--- src/rtl/fp_pkg.sv ---
// Shared floating-point format definitions used by the operand sorter and the adder.
// Field layout of a word: [W-1] sign, [W-2:MAN_W] exponent, [MAN_W-1:0] stored mantissa.
package fp_pkg;

  localparam int EXP_W = 4;
  localparam int MAN_W = 7;
  localparam int W     = 1 + EXP_W + MAN_W;

  typedef enum logic [1:0] {
    SKID_EMPTY = 2'd0,
    SKID_ONE   = 2'd1,
    SKID_FULL  = 2'd2
  } skid_state_t;

  function automatic int word_w(input int exp_w, input int man_w);
    return 1 + exp_w + man_w;
  endfunction

endpackage

--- src/rtl/fp_operand_sorter_if.sv ---
// Handshake bundle between the operand source, the sorter and the downstream adder.
interface fp_operand_sorter_if #(
  parameter int EXP_W = fp_pkg::EXP_W,
  parameter int MAN_W = fp_pkg::MAN_W
);

  localparam int W = fp_pkg::word_w(EXP_W, MAN_W);

  logic             in_valid;
  logic             in_ready;
  logic [W-1:0]     in_x;
  logic [W-1:0]     in_y;
  logic             out_valid;
  logic             out_ready;
  logic [W-1:0]     out_a;
  logic [W-1:0]     out_b;
  logic [EXP_W-1:0] out_k;
  logic             out_swapped;
  logic             out_b_negl;
  logic             out_eff_sub;

  modport slave (
    input  in_valid, in_x, in_y, out_ready,
    output in_ready, out_valid, out_a, out_b, out_k,
           out_swapped, out_b_negl, out_eff_sub
  );

  modport master (
    output in_valid, in_x, in_y, out_ready,
    input  in_ready, out_valid, out_a, out_b, out_k,
           out_swapped, out_b_negl, out_eff_sub
  );

endinterface

--- src/rtl/fp_mag_compare.sv ---
// Combinational magnitude compare / swap / exponent difference for an operand pair.
// Sign is ignored for ordering; ties keep x as the larger operand.
module fp_mag_compare #(
  parameter int EXP_W = fp_pkg::EXP_W,
  parameter int MAN_W = fp_pkg::MAN_W
) (
  input  logic [EXP_W+MAN_W:0]   x,
  input  logic [EXP_W+MAN_W:0]   y,
  output logic [EXP_W+MAN_W:0]   a,
  output logic [EXP_W+MAN_W:0]   b,
  output logic [EXP_W-1:0]       k,
  output logic                   swapped,
  output logic                   b_negl,
  output logic                   eff_sub
);

  localparam int               MAG_W      = EXP_W + MAN_W;
  localparam logic [EXP_W:0]   NEGL_LIMIT = (EXP_W+1)'(MAN_W);

  logic [MAG_W-1:0] mag_x;
  logic [MAG_W-1:0] mag_y;
  logic [EXP_W-1:0] exp_a;
  logic [EXP_W-1:0] exp_b;
  logic             swap;

  assign mag_x = x[MAG_W-1:0];
  assign mag_y = y[MAG_W-1:0];
  assign swap  = mag_y > mag_x;

  assign a = swap ? y : x;
  assign b = swap ? x : y;

  assign exp_a = a[MAG_W-1:MAN_W];
  assign exp_b = b[MAG_W-1:MAN_W];

  // a >= b in magnitude, so the exponent difference never wraps.
  assign k       = exp_a - exp_b;
  assign b_negl  = {1'b0, k} > NEGL_LIMIT;
  assign eff_sub = x[MAG_W] ^ y[MAG_W];
  assign swapped = swap;

endmodule

--- src/rtl/fp_operand_sorter.sv ---
// Sorts an operand pair by magnitude ahead of the adder, behind a 2-entry skid buffer.
// state      | meaning
// SKID_EMPTY | no pair held, outputs invalid
// SKID_ONE   | one pair in main register, presented on outputs
// SKID_FULL  | main presented, next pair parked in skid, input stalled
module fp_operand_sorter #(
  parameter int EXP_W = fp_pkg::EXP_W,
  parameter int MAN_W = fp_pkg::MAN_W
) (
  input  logic               clk,
  input  logic               rst,
  fp_operand_sorter_if.slave bus
);

  import fp_pkg::*;

  localparam int W      = word_w(EXP_W, MAN_W);
  localparam int PAIR_W = 2*W + EXP_W + 3;

  logic [W-1:0]      cmp_a;
  logic [W-1:0]      cmp_b;
  logic [EXP_W-1:0]  cmp_k;
  logic              cmp_swapped;
  logic              cmp_b_negl;
  logic              cmp_eff_sub;

  logic [PAIR_W-1:0] cmp_pair;
  logic [PAIR_W-1:0] main_q;
  logic [PAIR_W-1:0] skid_q;

  skid_state_t       state_q;
  skid_state_t       state_nxt;

  logic              push;
  logic              pop;
  logic              in_ready_int;
  logic              out_valid_int;
  logic              load_main_new;
  logic              load_main_skid;
  logic              load_skid;

  fp_mag_compare #(
    .EXP_W (EXP_W),
    .MAN_W (MAN_W)
  ) u_mag_compare (
    .x       (bus.in_x),
    .y       (bus.in_y),
    .a       (cmp_a),
    .b       (cmp_b),
    .k       (cmp_k),
    .swapped (cmp_swapped),
    .b_negl  (cmp_b_negl),
    .eff_sub (cmp_eff_sub)
  );

  assign cmp_pair = {cmp_a, cmp_b, cmp_k, cmp_swapped, cmp_b_negl, cmp_eff_sub};

  // Handshake depends only on registered state, so out_ready never reaches in_ready.
  assign in_ready_int  = (state_q != SKID_FULL);
  assign out_valid_int = (state_q != SKID_EMPTY);

  assign push = bus.in_valid && in_ready_int;
  assign pop  = out_valid_int && bus.out_ready;

  always_comb begin
    state_nxt      = state_q;
    load_main_new  = 1'b0;
    load_main_skid = 1'b0;
    load_skid      = 1'b0;
    case (state_q)
      SKID_EMPTY: begin
        if (push) begin
          state_nxt     = SKID_ONE;
          load_main_new = 1'b1;
        end
      end
      SKID_ONE: begin
        if (push && pop) begin
          load_main_new = 1'b1;
        end else if (push) begin
          state_nxt = SKID_FULL;
          load_skid = 1'b1;
        end else if (pop) begin
          state_nxt = SKID_EMPTY;
        end
      end
      SKID_FULL: begin
        if (pop) begin
          state_nxt      = SKID_ONE;
          load_main_skid = 1'b1;
        end
      end
      default: state_nxt = SKID_EMPTY;
    endcase
  end

  always_ff @(posedge clk) begin
    if (rst) begin
      state_q <= SKID_EMPTY;
      main_q  <= '0;
      skid_q  <= '0;
    end else begin
      state_q <= state_nxt;
      if (load_main_new) begin
        main_q <= cmp_pair;
      end else if (load_main_skid) begin
        main_q <= skid_q;
      end
      if (load_skid) begin
        skid_q <= cmp_pair;
      end
    end
  end

  assign bus.in_ready  = in_ready_int;
  assign bus.out_valid = out_valid_int;
  assign {bus.out_a, bus.out_b, bus.out_k,
          bus.out_swapped, bus.out_b_negl, bus.out_eff_sub} = main_q;

endmodule

--- src/flat_wrapper.sv ---
// flat-port wrapper written by rule: the top's interface ports become plain ports
module fp_operand_sorter_flat import fp_pkg::*;
#(
  parameter int EXP_W = fp_pkg::EXP_W,
  parameter int MAN_W = fp_pkg::MAN_W
)
  (clk, rst, bus_in_valid, bus_in_x, bus_in_y, bus_out_ready, bus_in_ready, bus_out_valid, bus_out_a, bus_out_b, bus_out_k, bus_out_swapped, bus_out_b_negl, bus_out_eff_sub);
  fp_operand_sorter_if #(.EXP_W(EXP_W), .MAN_W(MAN_W)) bus_i ();
  input  logic clk;
  input  logic rst;
  input wire logic [$bits(bus_i.in_valid)-1:0] bus_in_valid;
  input wire logic [$bits(bus_i.in_x)-1:0] bus_in_x;
  input wire logic [$bits(bus_i.in_y)-1:0] bus_in_y;
  input wire logic [$bits(bus_i.out_ready)-1:0] bus_out_ready;
  output wire logic [$bits(bus_i.in_ready)-1:0] bus_in_ready;
  output wire logic [$bits(bus_i.out_valid)-1:0] bus_out_valid;
  output wire logic [$bits(bus_i.out_a)-1:0] bus_out_a;
  output wire logic [$bits(bus_i.out_b)-1:0] bus_out_b;
  output wire logic [$bits(bus_i.out_k)-1:0] bus_out_k;
  output wire logic [$bits(bus_i.out_swapped)-1:0] bus_out_swapped;
  output wire logic [$bits(bus_i.out_b_negl)-1:0] bus_out_b_negl;
  output wire logic [$bits(bus_i.out_eff_sub)-1:0] bus_out_eff_sub;
  assign bus_i.in_valid = bus_in_valid;
  assign bus_i.in_x = bus_in_x;
  assign bus_i.in_y = bus_in_y;
  assign bus_i.out_ready = bus_out_ready;
  assign bus_in_ready = bus_i.in_ready;
  assign bus_out_valid = bus_i.out_valid;
  assign bus_out_a = bus_i.out_a;
  assign bus_out_b = bus_i.out_b;
  assign bus_out_k = bus_i.out_k;
  assign bus_out_swapped = bus_i.out_swapped;
  assign bus_out_b_negl = bus_i.out_b_negl;
  assign bus_out_eff_sub = bus_i.out_eff_sub;
  fp_operand_sorter #(.EXP_W(EXP_W), .MAN_W(MAN_W)) u_core (.clk(clk), .rst(rst), .bus(bus_i));
endmodule
--- config.mk ---
export PLATFORM = ihp-sg13g2
export DESIGN_NAME = fp_operand_sorter_flat
export DESIGN_NICKNAME = d
export VERILOG_FILES = /design/src/rtl/fp_pkg.sv /design/src/rtl/fp_operand_sorter_if.sv /design/src/rtl/fp_mag_compare.sv /design/src/rtl/fp_operand_sorter.sv /design/src/flat_wrapper.sv
export SDC_FILE = /design/constraint.sdc
export NUM_CORES = 1
export LEC_CHECK = 0
export BUFFER_PORTS_ARGS = -buffer_cell sg13g2_buf_2
export CAP_MARGIN = 30
export CORE_MARGIN = 35
export CORE_UTILIZATION = 54
export CTS_CLUSTER_SIZE = 6
export DETAILED_ROUTE_END_ITERATION = 10
export MAX_ROUTING_LAYER = Metal4
export PLACE_DENSITY = 0.87
export SLEW_MARGIN = 10
export SYNTH_ARGS = -nofsm -noshare
export SYNTH_HDL_FRONTEND = slang
export SYNTH_SLANG_ARGS = --single-unit
--- constraint.sdc ---
create_clock -name clk -period 4.8 [get_ports clk]
set_input_delay 0.72 -clock clk [delete_from_list [all_inputs] [get_ports clk]]
set_output_delay 0.72 -clock clk [all_outputs]
set_load 0.02 [all_outputs]
==> metrics.txt, run 1 <==
gr ovfl total=0; R2R Setup Slk=3140 ps; xor-xnor portion of the synthesized cell area=2.39%; Slew @ Worst Pin=383 ps; yosys warns=1; largest net degree at the start of global routing=17; worst skew pair latency=330 ps; H-tree Lvls=4; Final Slew Violations=0; Resized cells post-CTS=0; Total Wirelength=13.5 mm; vias in the first global route=3227; failing checks=max-fanout violations; Setup Total Neg Slack=0 ps; Cells after Synth=414; nets=584; Die Ht=181 um; FF/Latch Area=3040 um^2; Core Rows=28; first-pass GRT wire length=21.0 mm; Antenna Cells=0; gr usage total=7.62%; critical path type=in -> reg; number of fill cells=589; crit-path cells=buf_2 -> xnor2_1 -> nand4_1 -> nand2_1 -> a221oi_1 -> nand2b_1 -> nor3_2 -> buf_1 -> buf_1 -> mux2_1 -> nor2_1 -> nor2_1; IO Port Bufs=60; Max stage delay cell, worst path=nor3_2; Achievable Freq=0.430 GHz; CP Capture Type=register; clk_skew=4.83 ps; CTS tree=built; Remaining DRCs=0; layout cell share with drive strength beyond 1=14.9%; most frequent cells in the layout=107 x nor2_1, 62 x dfrbpq_1, 62 x tiehi; max cap viols=0; HP Class=reg -> reg; slowest stage delay, CP=260 ps; Post-Syn Area=6670 um^2; pwr dens=167 nW/um^2; simple-gate share of the synthesized area=19.8%; most common cell after layout, fill and taps aside=nor2_1; Multi-input gate area=3190 um^2; Clk pin slew, worst setup/hold paths=30 ps; Boundary Pins=61; register area share after synthesis=45.5%; leakage power=0.280 uW; root buffer cell=buf_4; WP buf/inv=3; Die Wd=181 um; largest family of logic cells by synthesized area=simple AND/OR/NAND/NOR gates; Initial Utilization=56.9%; HP Start=u_core.skid_q[17]; Avg WL per Cell=24.3 um; DR vias=3156; Core Area=11700 um^2; Rel. slew slack=84.7%; mux contribution to synthesized area=14.8%; vias per inst=5.68; Sink Count=62; Tmin final=2320 ps; worst vdd ir=1.82 mV; cts hold-fix bufs=0; crit path DAT=2530 ps; Setup WS post-layout=2480 ps; type of origin of the critical path=input port; drt pass-1 iters=4; Mapped Avg Cell Area=16.1 um^2; Tapcells=0; Post-Place Setup Slack=2180 ps; final hold violations=0; Compound-Gate Fraction of Synth Area=10.9%; Req. time, crit path=5010 ps; status=finished with violations; worst-path fanout max=8; clock buffer depth=2; Hold Slack=314 ps; final period utilization=48.4%; # setup viols final=0; Die ar.=32800 um^2; Setup Fix Bufs, Post-CTS=0; gp weighted congestion=0.632; RR Startpoint=u_core.state_q[1]; Layout area overhead=18.7%; unrepaired setup endpoints after global routing=no; Num CTS Buffers=17; hpwl dp=10.9 mm; CP top delay family=simple AND/OR/NAND/NOR gates; Distinct cells, synth=30; max-fanout violation count=1; Final ANT Viol Nets=0; Synth Register Bits=62; DRT iter0 DRCs=148; worst setup path start=bus_in_y[8]; antenna violations before repair=0
-- worst reg2reg max path, stage delays in order (launching register included) --
cell      delay [ps]
dfrbpq_1         240
nor2b_1          170
nand2_1          170
buf_1            200
buf_1            220
buf_1            220
mux2_1           180
o21ai_1           60
nor2_1            60
-- registers in the layout (all words and copies together) (netlist names) --
register and flops:
u_core.main_q 30, u_core.skid_q 30, u_core.state_q 2
-- through the flow --
stage	util [%]	std cells	total power, uW	cell area (um^2)
2_1_floorplan	-	475	893	7120
3_3_place_gp	64.1	537	932	7520
3_5_place_dp	64.1	537	938	7520
4_1_cts	67.5	556	1330	7920
5_1_grt	67.5	556	1370	7920
6_report	67.5	556	1330	7920
-- metal layers --
| layer | GRT usage, % | vias to the layer above | routed length (um) |
|---|---|---|---|
| Metal5 | - | - | 0 |
| Metal4 | 0.0131 | 0 | 383 |
| Metal3 | 8.69 | 89 | 5790 |
| Metal2 | 13.9 | 1403 | 7330 |
| Metal1 | - | 1664 | - |
-- power by group --
part	internal (uW)	switching, uW	total (uW)
sequential	741	11.5	752
combinational	78.3	102	180
clock	252	143	395
total	1070	256	1330
-- final timing paths --
path / cells after the start / to
setup / recovery: 12 / u_core.skid_q[22]
hold / removal: 2 / u_core.skid_q[17]
setup reg to reg: 8 / u_core.main_q[8]
hold reg to reg: 2 / u_core.skid_q[17]
-- Yosys cell counts --
cell type  instances  area (um^2)
dfrbpq_1          62         3040
o21ai_1           55          499
nand4_1            2         21.8
a21oi_1           18          163
a21o_1             2         25.4
a22oi_1            1         10.8
nor2b_1            5         45.4
nand2_1           13         94.3
nor2_1           107          777
or3_1              1         12.7
buf_4              4         58.1
buf_8              3         70.8
mux2_1            51          925
buf_16             2         90.7
nand2b_1          15          136
nor3_2             1         16.3
xor2_1             3         43.5
and2_1             2         18.1
nor3_1            15          136
mux2_2             3         59.9
nand3_1            1         9.07
a221oi_1           2         29.0
inv_1              9         49.0
buf_1             23          167
tiehi              1         7.26
nor4_1             2         21.8
nor2_2             1         10.9
nor2b_2            1         12.7
or2_1              1         9.07
xnor2_1            8          116
-- kinds of logic after synthesis --
kind of cell           count (synthesis)
AO/OA/AOI/OAI                         78
XOR/XNOR                              11
buffers and inverters                 41
flip-flops                            62
multiplexers                          54
other                                  1
AND/OR/NAND/NOR                      167
-- area by class of cell --
cell class              count  area share [%]
multi-input cells         310            40.3
inverters                   9           0.618
flip-flops and latches     62            38.3
repair buffers             94            9.98
clock buffers              17            4.95
clock inverters             2           0.137
tie cells                  62            5.68
No activity file was read; power rests on OpenSTA's default activity.
==> run 2: changes to the inputs <==
--- a/config.mk
+++ b/config.mk
@@ -5,6 +5,7 @@
 export SDC_FILE = /design/constraint.sdc
 export NUM_CORES = 1
 export LEC_CHECK = 0
+export ABC_AREA = 1
 export BUFFER_PORTS_ARGS = -buffer_cell sg13g2_buf_2
 export CAP_MARGIN = 30
 export CORE_MARGIN = 35
@@ -12,7 +13,7 @@
 export CTS_CLUSTER_SIZE = 6
 export DETAILED_ROUTE_END_ITERATION = 10
 export MAX_ROUTING_LAYER = Metal4
-export PLACE_DENSITY = 0.87
+export PLACE_DENSITY = 0.88
 export SLEW_MARGIN = 10
 export SYNTH_ARGS = -nofsm -noshare
 export SYNTH_HDL_FRONTEND = slang
==> constraint.sdc (replaced) <==
create_clock -name clk -period 2.4 [get_ports clk]
set_input_delay 0.36 -clock clk [delete_from_list [all_inputs] [get_ports clk]]
set_output_delay 0.36 -clock clk [all_outputs]
set_load 0.02 [all_outputs]
==> run 2 against run 1 <==
The run still ends with max-fanout violations unresolved. Via count grew 6.0%. Wire length is 5.1% higher. Hold slack worse by 130 ps. Critical path type unchanged. Highest routed layer unchanged.
==> metrics.txt, run 2 <==
CTS tree=built (unchanged); top layer used by detailed routing=Metal4 (unchanged); CP Capture Type=register (unchanged); simple-gate share of the synthesized area=14.8% (was 19.8%); CP top delay family=simple AND/OR/NAND/NOR gates (unchanged); Mapped Avg Cell Area=14.7 um^2 (was 16.1 um^2); worst-path fanout max=7 (was 8); DR vias=3346 (was 3156); failing checks=max-fanout violations (unchanged); Post-Syn Area=6130 um^2 (was 6670 um^2); worst hold stages=2 (unchanged); Die ar.=31200 um^2 (was 32800 um^2); Num CTS Buffers=17 (unchanged); number of fill cells=555 (was 589); Final Slew Violations=0 (unchanged); Antenna Cells=0 (unchanged); most frequent cells after synthesis=76 x a21oi_1, 69 x nand2_1, 62 x dfrbpq_1 (was 107 x nor2_1, 62 x dfrbpq_1, 55 x o21ai_1); worst vdd ir=4.85 mV (was 1.82 mV); R2R Setup Slk=860 ps (was 3140 ps); Initial Utilization=56.6% (was 56.9%); Die Ht=177 um (was 181 um); critical path type=in -> reg (unchanged); WL Metal2=7.59 mm (was 7.33 mm); Setup Total Neg Slack=0 ps (unchanged); Die Wd=177 um (was 181 um); nets=599 (was 584); worst skew pair latency=330 ps (about the same); yosys warns=1 (unchanged); pwr dens=344 nW/um^2 (was 167 nW/um^2); Req. time, crit path=2610 ps (was 5010 ps); Achievable Freq=0.538 GHz; vias per inst=5.86 (was 5.68); final hold violations=0 (unchanged); slowest stage delay, CP=250 ps (was 260 ps); top-area cell type share of the netlist area=49.6% (was 45.5%); H-tree Lvls=4 (unchanged); clk_skew=2.65 ps (was 4.83 ps); antenna violations before repair=0 (unchanged); Synth Flop Type=dfrbpq_1 (unchanged); Rel. slew slack=90.2% (was 84.7%); sw frac=19.8% (was 19.3%); HP Class=in -> reg (was reg -> reg); Clk network pwr share=30.3% (was 29.7%); Total Wirelength=14.2 mm (was 13.5 mm); biggest regs=u_core.main_q: 30 flops, u_core.skid_q: 30 flops, u_core.state_q: 2 flops (unchanged); Flop pwr share=57.4% (was 56.7%); first-pass GRT wire length=21.8 mm (was 21.0 mm); Core Area=10800 um^2 (was 11700 um^2); Inst Count DP=552 (was 537); unrepaired setup endpoints after global routing=no (unchanged); leading area contributor after synthesis=dfrbpq_1 (unchanged); Resized cells post-CTS=0 (unchanged); Compound-Gate Fraction of Synth Area=26.4% (was 10.9%); Final Non-Filler Cells=571 (was 556); most common cell after layout, fill and taps aside=a21oi_1 (was nor2_1); Boundary Pins=61 (unchanged); register area share after synthesis=49.6% (was 45.5%); Slew @ Worst Pin=247 ps (was 383 ps); Tmin final=1860 ps; gr usage total=8.48% (was 7.62%); max cap viols=0 (unchanged); cts hold-fix bufs=0 (unchanged); leakage power=0.239 uW (was 0.280 uW); vias in the first global route=3297 (was 3227); switching power=516 uW (was 256 uW); final period utilization=77.4%; type of origin of the critical path=input port (unchanged); Cells after Synth=417 (was 414); worst setup path start=bus_in_x[10] (was bus_in_y[8]); HP Start=rst (was u_core.skid_q[17]); drt pass-1 iters=5 (was 4); xor-xnor portion of the synthesized cell area=1.42% (was 2.39%); IO Port Bufs=60 (unchanged); placed instance area=7180 um^2 (was 7520 um^2); most frequent cells in the layout=76 x a21oi_1, 69 x nand2_1, 62 x dfrbpq_1, 62 x tiehi, 60 x buf_2 (was 107 x nor2_1, 62 x dfrbpq_1, 62 x tiehi); # setup viols final=0 (unchanged); cell-internal power=2090 uW (was 1070 uW); Most common cell on crit path=nand2_1; mux contribution to synthesized area=0% (was 14.8%); Final Cell Area=7580 um^2 (was 7920 um^2); status=finished with violations (unchanged); Distinct cells, synth=27 (was 30); Layout area overhead=23.7% (was 18.7%); Post-Place Setup Slack=270 ps (was 2180 ps); RR Startpoint=u_core.state_q[1] (unchanged); gp weighted congestion=0.655 (was 0.632); Comb pwr share=12.2% (was 13.6%); Setup WS post-layout=542 ps (was 2480 ps); Avg WL per Cell=24.9 um (was 24.3 um); Max stage delay cell, worst path=nand4_1 (was nor3_2); crit path DAT=2060 ps (was 2530 ps); Clk pin slew, worst setup/hold paths=30 ps (about the same); hpwl dp=11.6 mm (was 10.9 mm); gr ovfl total=0 (unchanged); clock buffer depth=2 (unchanged); top cells by area, synth=dfrbpq_1 50%, a21oi_1 11%, o21ai_1 8.6%, nand2_1 8.2%, inv_1 3.5% (was dfrbpq_1 46%, mux2_1 14%, nor2_1 12%, o21ai_1 7.5%, buf_1 2.5%); Core Rows=27 (was 28); worst-case reg-to-reg path depth=9 (was 8); Synth Register Bits=62 (unchanged); WP buf/inv=2 (was 3); max-fanout violation count=1 (unchanged); largest family of logic cells by synthesized area=compound AO/OA/AOI/OAI gates (was simple AND/OR/NAND/NOR gates); most instantiated library cell after synthesis=a21oi_1 (was nor2_1); Sink Count=62 (unchanged); crit-path cells=buf_2 -> nor2_1 -> nor2_1 -> nor3_1 -> nand4_1 -> nand2_2 -> buf_1 -> nand2_1 -> nand2_1 -> nand2_1 -> nand2_1 -> nand2_1 -> o21ai_1 -> nand2_2 -> a21oi_2 (was buf_2 -> xnor2_1 -> nand4_1 -> nand2_1 -> a221oi_1 -> nand2b_1 -> nor3_2 -> buf_1 -> buf_1 -> mux2_1 -> nor2_1 -> nor2_1); largest net degree at the start of global routing=17 (unchanged); DRT iter0 DRCs=244 (was 148); root buffer cell=buf_4 (unchanged); Detail Route Metal3 WL=5.75 mm (was 5.79 mm); Layout Utilization=70.1% (was 67.5%); Metal4 WL post-DR=845 um (was 383 um); Final ANT Viol Nets=0 (unchanged); Setup Fix Bufs, Post-CTS=0 (unchanged); layout cell share with drive strength beyond 1=15.8% (was 14.9%); Remaining DRCs=0 (unchanged); Tapcells=0 (unchanged); Critical Path Stages=15 (was 12)
==> run 2: cells by family after synthesis <==
kind of cell | after synthesis
AO/OA/AOI/OAI | 165
flip-flops | 62
XOR/XNOR | 6
AND/OR/NAND/NOR | 113
other | 1
buffers and inverters | 70
==> run 2: per-layer routing <==
layer / track usage [%] / vias up
Metal3: 8.97 / 156
Metal4: 0.422 / 0
Metal2: 15.9 / 1485
Metal1: - / 1705
Metal5: - / -
==> run 2: area by class of cell <==
cell class	instances	area [um^2]	area share (%)
Clock buffer	17	392	5.17
Clock inverter	2	10.9	0.144
Inverter	42	234	3.09
Multi-Input combinational cell	284	2610	34.4
Sequential cell	62	3040	40.0
Tie cell	62	450	5.93
Timing Repair Buffer	102	849	11.2
==> run 2: worst paths after layout <==
path | to
worst max-delay path | u_core.main_q[6]
worst min-delay path | u_core.main_q[4]
worst max register to register | u_core.main_q[24]
worst min register to register | u_core.skid_q[17]
==> run 2: power by group through the flow <==
stage	Sequential, uW	Clock (uW)	Combinational [uW]
floorplan	1530	0	177
global placement	1510	0	303
detailed placement	1510	0	316
CTS	1500	801	319
global route	1500	846	354
finish	1500	790	319
==> run 2: stage by stage <==
step	power [uW]	hold slack (ps)
CTS	2620	170
floorplan	1710	267
global route	2700	167
global placement	1810	280
finish	2610	183
detailed placement	1830	284
==> run 3: changes to the inputs <==
--- a/config.mk
+++ b/config.mk
@@ -5,7 +5,7 @@
 export SDC_FILE = /design/constraint.sdc
 export NUM_CORES = 1
 export LEC_CHECK = 0
-export ABC_AREA = 1
+export ABC_AREA = 0
 export BUFFER_PORTS_ARGS = -buffer_cell sg13g2_buf_2
 export CAP_MARGIN = 30
 export CORE_MARGIN = 35
@@ -13,7 +13,7 @@
 export CTS_CLUSTER_SIZE = 6
 export DETAILED_ROUTE_END_ITERATION = 10
 export MAX_ROUTING_LAYER = Metal4
-export PLACE_DENSITY = 0.88
+export PLACE_DENSITY = 0.87
 export SLEW_MARGIN = 10
 export SYNTH_ARGS = -nofsm -noshare
 export SYNTH_HDL_FRONTEND = slang
==> constraint.sdc (replaced) <==
create_clock -name clk -period 1.8 [get_ports clk]
set_input_delay 0.27 -clock clk [delete_from_list [all_inputs] [get_ports clk]]
set_output_delay 0.27 -clock clk [all_outputs]
set_load 0.02 [all_outputs]
==> run 3 against run 2 <==
Cell count is 0.88% lower. Highest routed layer unchanged. Clock skew is 2.6 ps higher. The flow still finishes with violations (max-fanout violations). Non-clock buffer count is 2 higher. Clock power is 34% higher. Critical path type unchanged. Design area is 6.1% higher. Sequential cell count stayed put. Largest cell class is now multi-input gates.
==> metrics.txt, run 3 (synthesis results as in run 1) <==
RR Startpoint=u_core.state_q[1] (unchanged); final hold violations=0 (unchanged); worst-path fanout max=7 (unchanged); Metal4 WL post-DR=841 um (was 845 um); CP Capture Type=register (unchanged); gr ovfl total=0 (unchanged); clk_skew=5.22 ps (was 2.65 ps); crit-path cells=buf_2 -> xnor2_1 -> nand4_1 -> nand2b_1 -> a221oi_1 -> nand2b_1 -> nor3_2 -> buf_2 -> buf_8 -> mux2_1 -> nor2_1 -> nor2_1 (was buf_2 -> nor2_1 -> nor2_1 -> nor3_1 -> nand4_1 -> nand2_2 -> buf_1 -> nand2_1 -> nand2_1 -> nand2_1 -> nand2_1 -> nand2_1 -> o21ai_1 -> nand2_2 -> a21oi_2); cell-internal power=2870 uW (was 2090 uW); Post-Place Setup Slack=-35.3 ps (was 270 ps); FF/Latch Area=3040 um^2 (unchanged); Final ANT Viol Nets=0 (unchanged); most common cell after layout, fill and taps aside=nor2_1 (was a21oi_1); most frequent cells in the layout=107 x nor2_1, 64 x buf_2, 62 x dfrbpq_1, 62 x tiehi, 55 x o21ai_1 (was 76 x a21oi_1, 69 x nand2_1, 62 x dfrbpq_1, 62 x tiehi, 60 x buf_2); Achievable Freq=0.655 GHz; switching power=699 uW (was 516 uW); Resized cells post-CTS=0 (unchanged); number of fill cells=583 (was 555); CTS tree=built (unchanged); unrepaired setup endpoints after global routing=no (unchanged); clock buffer depth=2 (unchanged); # setup viols final=0 (unchanged); Comb pwr share=14.2% (was 12.2%); DR vias=3273 (was 3346); Final Slew Violations=0 (unchanged); CP top delay family=simple AND/OR/NAND/NOR gates (unchanged); cts hold-fix bufs=0 (unchanged); crit path DAT=1740 ps (was 2060 ps); biggest regs=u_core.main_q: 30 flops, u_core.skid_q: 30 flops, u_core.state_q: 2 flops (unchanged); root buffer cell=buf_4 (unchanged); layout cell share with drive strength beyond 1=15.9% (was 15.8%); Critical Path Stages=12 (was 15); H-tree Lvls=4 (unchanged); vias in the first global route=3289 (was 3297); HP Class=in -> reg (unchanged); worst skew pair latency=330 ps (about the same); gp weighted congestion=0.635 (was 0.655); first-pass GRT wire length=22.3 mm (was 21.8 mm); worst setup path start=bus_in_x[9] (was bus_in_x[10]); nets=594 (was 599); R2R Setup Slk=370 ps (was 860 ps); Core Area=11700 um^2 (was 10800 um^2); Total Wirelength=14.4 mm (was 14.2 mm); WL Metal2=7.48 mm (was 7.59 mm); Clk network pwr share=29.7% (was 30.3%); Setup Fix Bufs, Post-CTS=0 (unchanged); vias per inst=5.78 (was 5.86); max-fanout violation count=1 (unchanged); worst vdd ir=3.36 mV (was 4.85 mV); largest net degree at the start of global routing=17 (unchanged); status=finished with violations (unchanged); IO Port Bufs=60 (unchanged); Sink Count=62 (unchanged); Tot Pwr=3570 uW (was 2610 uW); hpwl dp=11.5 mm (was 11.6 mm); Slew @ Worst Pin=312 ps (was 247 ps); Die Ht=181 um (was 177 um); Rel. slew slack=87.6% (was 90.2%); final period utilization=84.8%; Die Wd=181 um (was 177 um); worst-case reg-to-reg path depth=6 (was 9); Max stage delay cell, worst path=nand4_1 (unchanged); Worst R2R End=u_core.main_q[9] (was u_core.main_q[24]); Remaining DRCs=0 (unchanged); Critical Path Sink=u_core.main_q[27] (was u_core.main_q[6]); critical path type=in -> reg (unchanged); Boundary Pins=61 (unchanged); antenna violations before repair=0 (unchanged); Req. time, crit path=2020 ps (was 2610 ps); drt pass-1 iters=4 (was 5); Core Rows=28 (was 27); WP buf/inv=3 (was 2); Initial Utilization=56.9% (was 56.6%); failing checks=max-fanout violations (unchanged); max cap viols=0 (unchanged); Flop pwr share=56.2% (was 57.4%); Detail Route Metal3 WL=6.05 mm (was 5.75 mm); Die ar.=32800 um^2 (was 31200 um^2); Clk pin slew, worst setup/hold paths=30 ps (about the same); Hold Slack=96.2 ps (was 183 ps); Tmin final=1530 ps; slowest stage delay, CP=210 ps (was 250 ps); sw frac=19.6% (was 19.8%); DRT iter0 DRCs=206 (was 244); Tapcells=0 (unchanged); Multi-input gate area=3190 um^2 (was 2610 um^2); Antenna Cells=0 (unchanged); leakage power=0.277 uW (was 0.239 uW); type of origin of the critical path=input port (unchanged); Avg WL per Cell=25.4 um (was 24.9 um); gr usage total=8.18% (was 8.48%); Layout area overhead=20.5% (was 23.7%); pwr dens=444 nW/um^2 (was 344 nW/um^2); Setup WS post-layout=274 ps (was 542 ps); Num CTS Buffers=17 (unchanged)
-- run 3: cell types whose count changed in the layout (fill, tap and decap cells not counted), moves of 13 or more --
cell | before | now
nor2_1 | 15 | 107
a21oi_1 | 76 | 18
nand2_1 | 69 | 13
mux2_1 | 0 | 51
inv_1 | 41 | 11
nor3_1 | 2 | 15
-- run 3: worst min path at each step --
| stage | startpoint | end | slack, ps | depth (start not counted) |
|---|---|---|---|---|
| 2_1_floorplan | u_core.skid_q[17] | u_core.skid_q[17] | 280 | 2 |
| 3_3_place_gp | u_core.skid_q[2] | u_core.skid_q[2] | 290 | 2 |
| 3_5_place_dp | u_core.skid_q[2] | u_core.skid_q[2] | 300 | 2 |
| 4_1_cts | bus_out_ready | u_core.state_q[1] | 80 | 2 |
| 5_1_grt | bus_out_ready | u_core.state_q[1] | 60 | 2 |
| 6_report | bus_out_ready | u_core.state_q[1] | 100 | 2 |
-- run 3: metrics by stage --
step                      setup TNS (ps)  area [um^2]  utilization, %  cells
after global placement                 0         7640            65.1    547
after global routing                   0         8040            68.5    566
after CTS                              0         8040            68.5    566
after floorplan                        0         7120               -    475
after detailed placement            -191         7640            65.1    547
final                                  0         8040            68.5    566
-- run 3: cell type report --
cell class	count	share of cell area [%]
sequential	62	37.8
clock inverter	2	0.135
clock buffer	17	4.87
timing repair buffer	104	11.3
tie	62	5.59
inverter	9	0.609
multi-input combinational	310	39.7
-- run 3: power groups by stage --
stage	registers [uW]	logic, uW	clock network [uW]
floorplan	2050	330	0
global placement	2020	487	0
detailed placement	2030	502	0
CTS	2010	507	1070
global route	2010	556	1140
finish	2010	506	1060
-- run 3: per-layer routing --
layer   vias up  track usage [%]  part of all wire, %
Metal5        -                -                    0
Metal4        0            0.445                  5.8
Metal3      114             8.95                   42
Metal2     1478             14.9                   52
Metal1     1681                -                    -
-- run 3: worst register-to-register path, stage delays in order (launching register included) --
cell and delay [ps]:
dfrbpq_1 230, nor2b_1 180, nand2_1 300, buf_1 280, mux2_1 190, o21ai_1 60, nor2_1 60
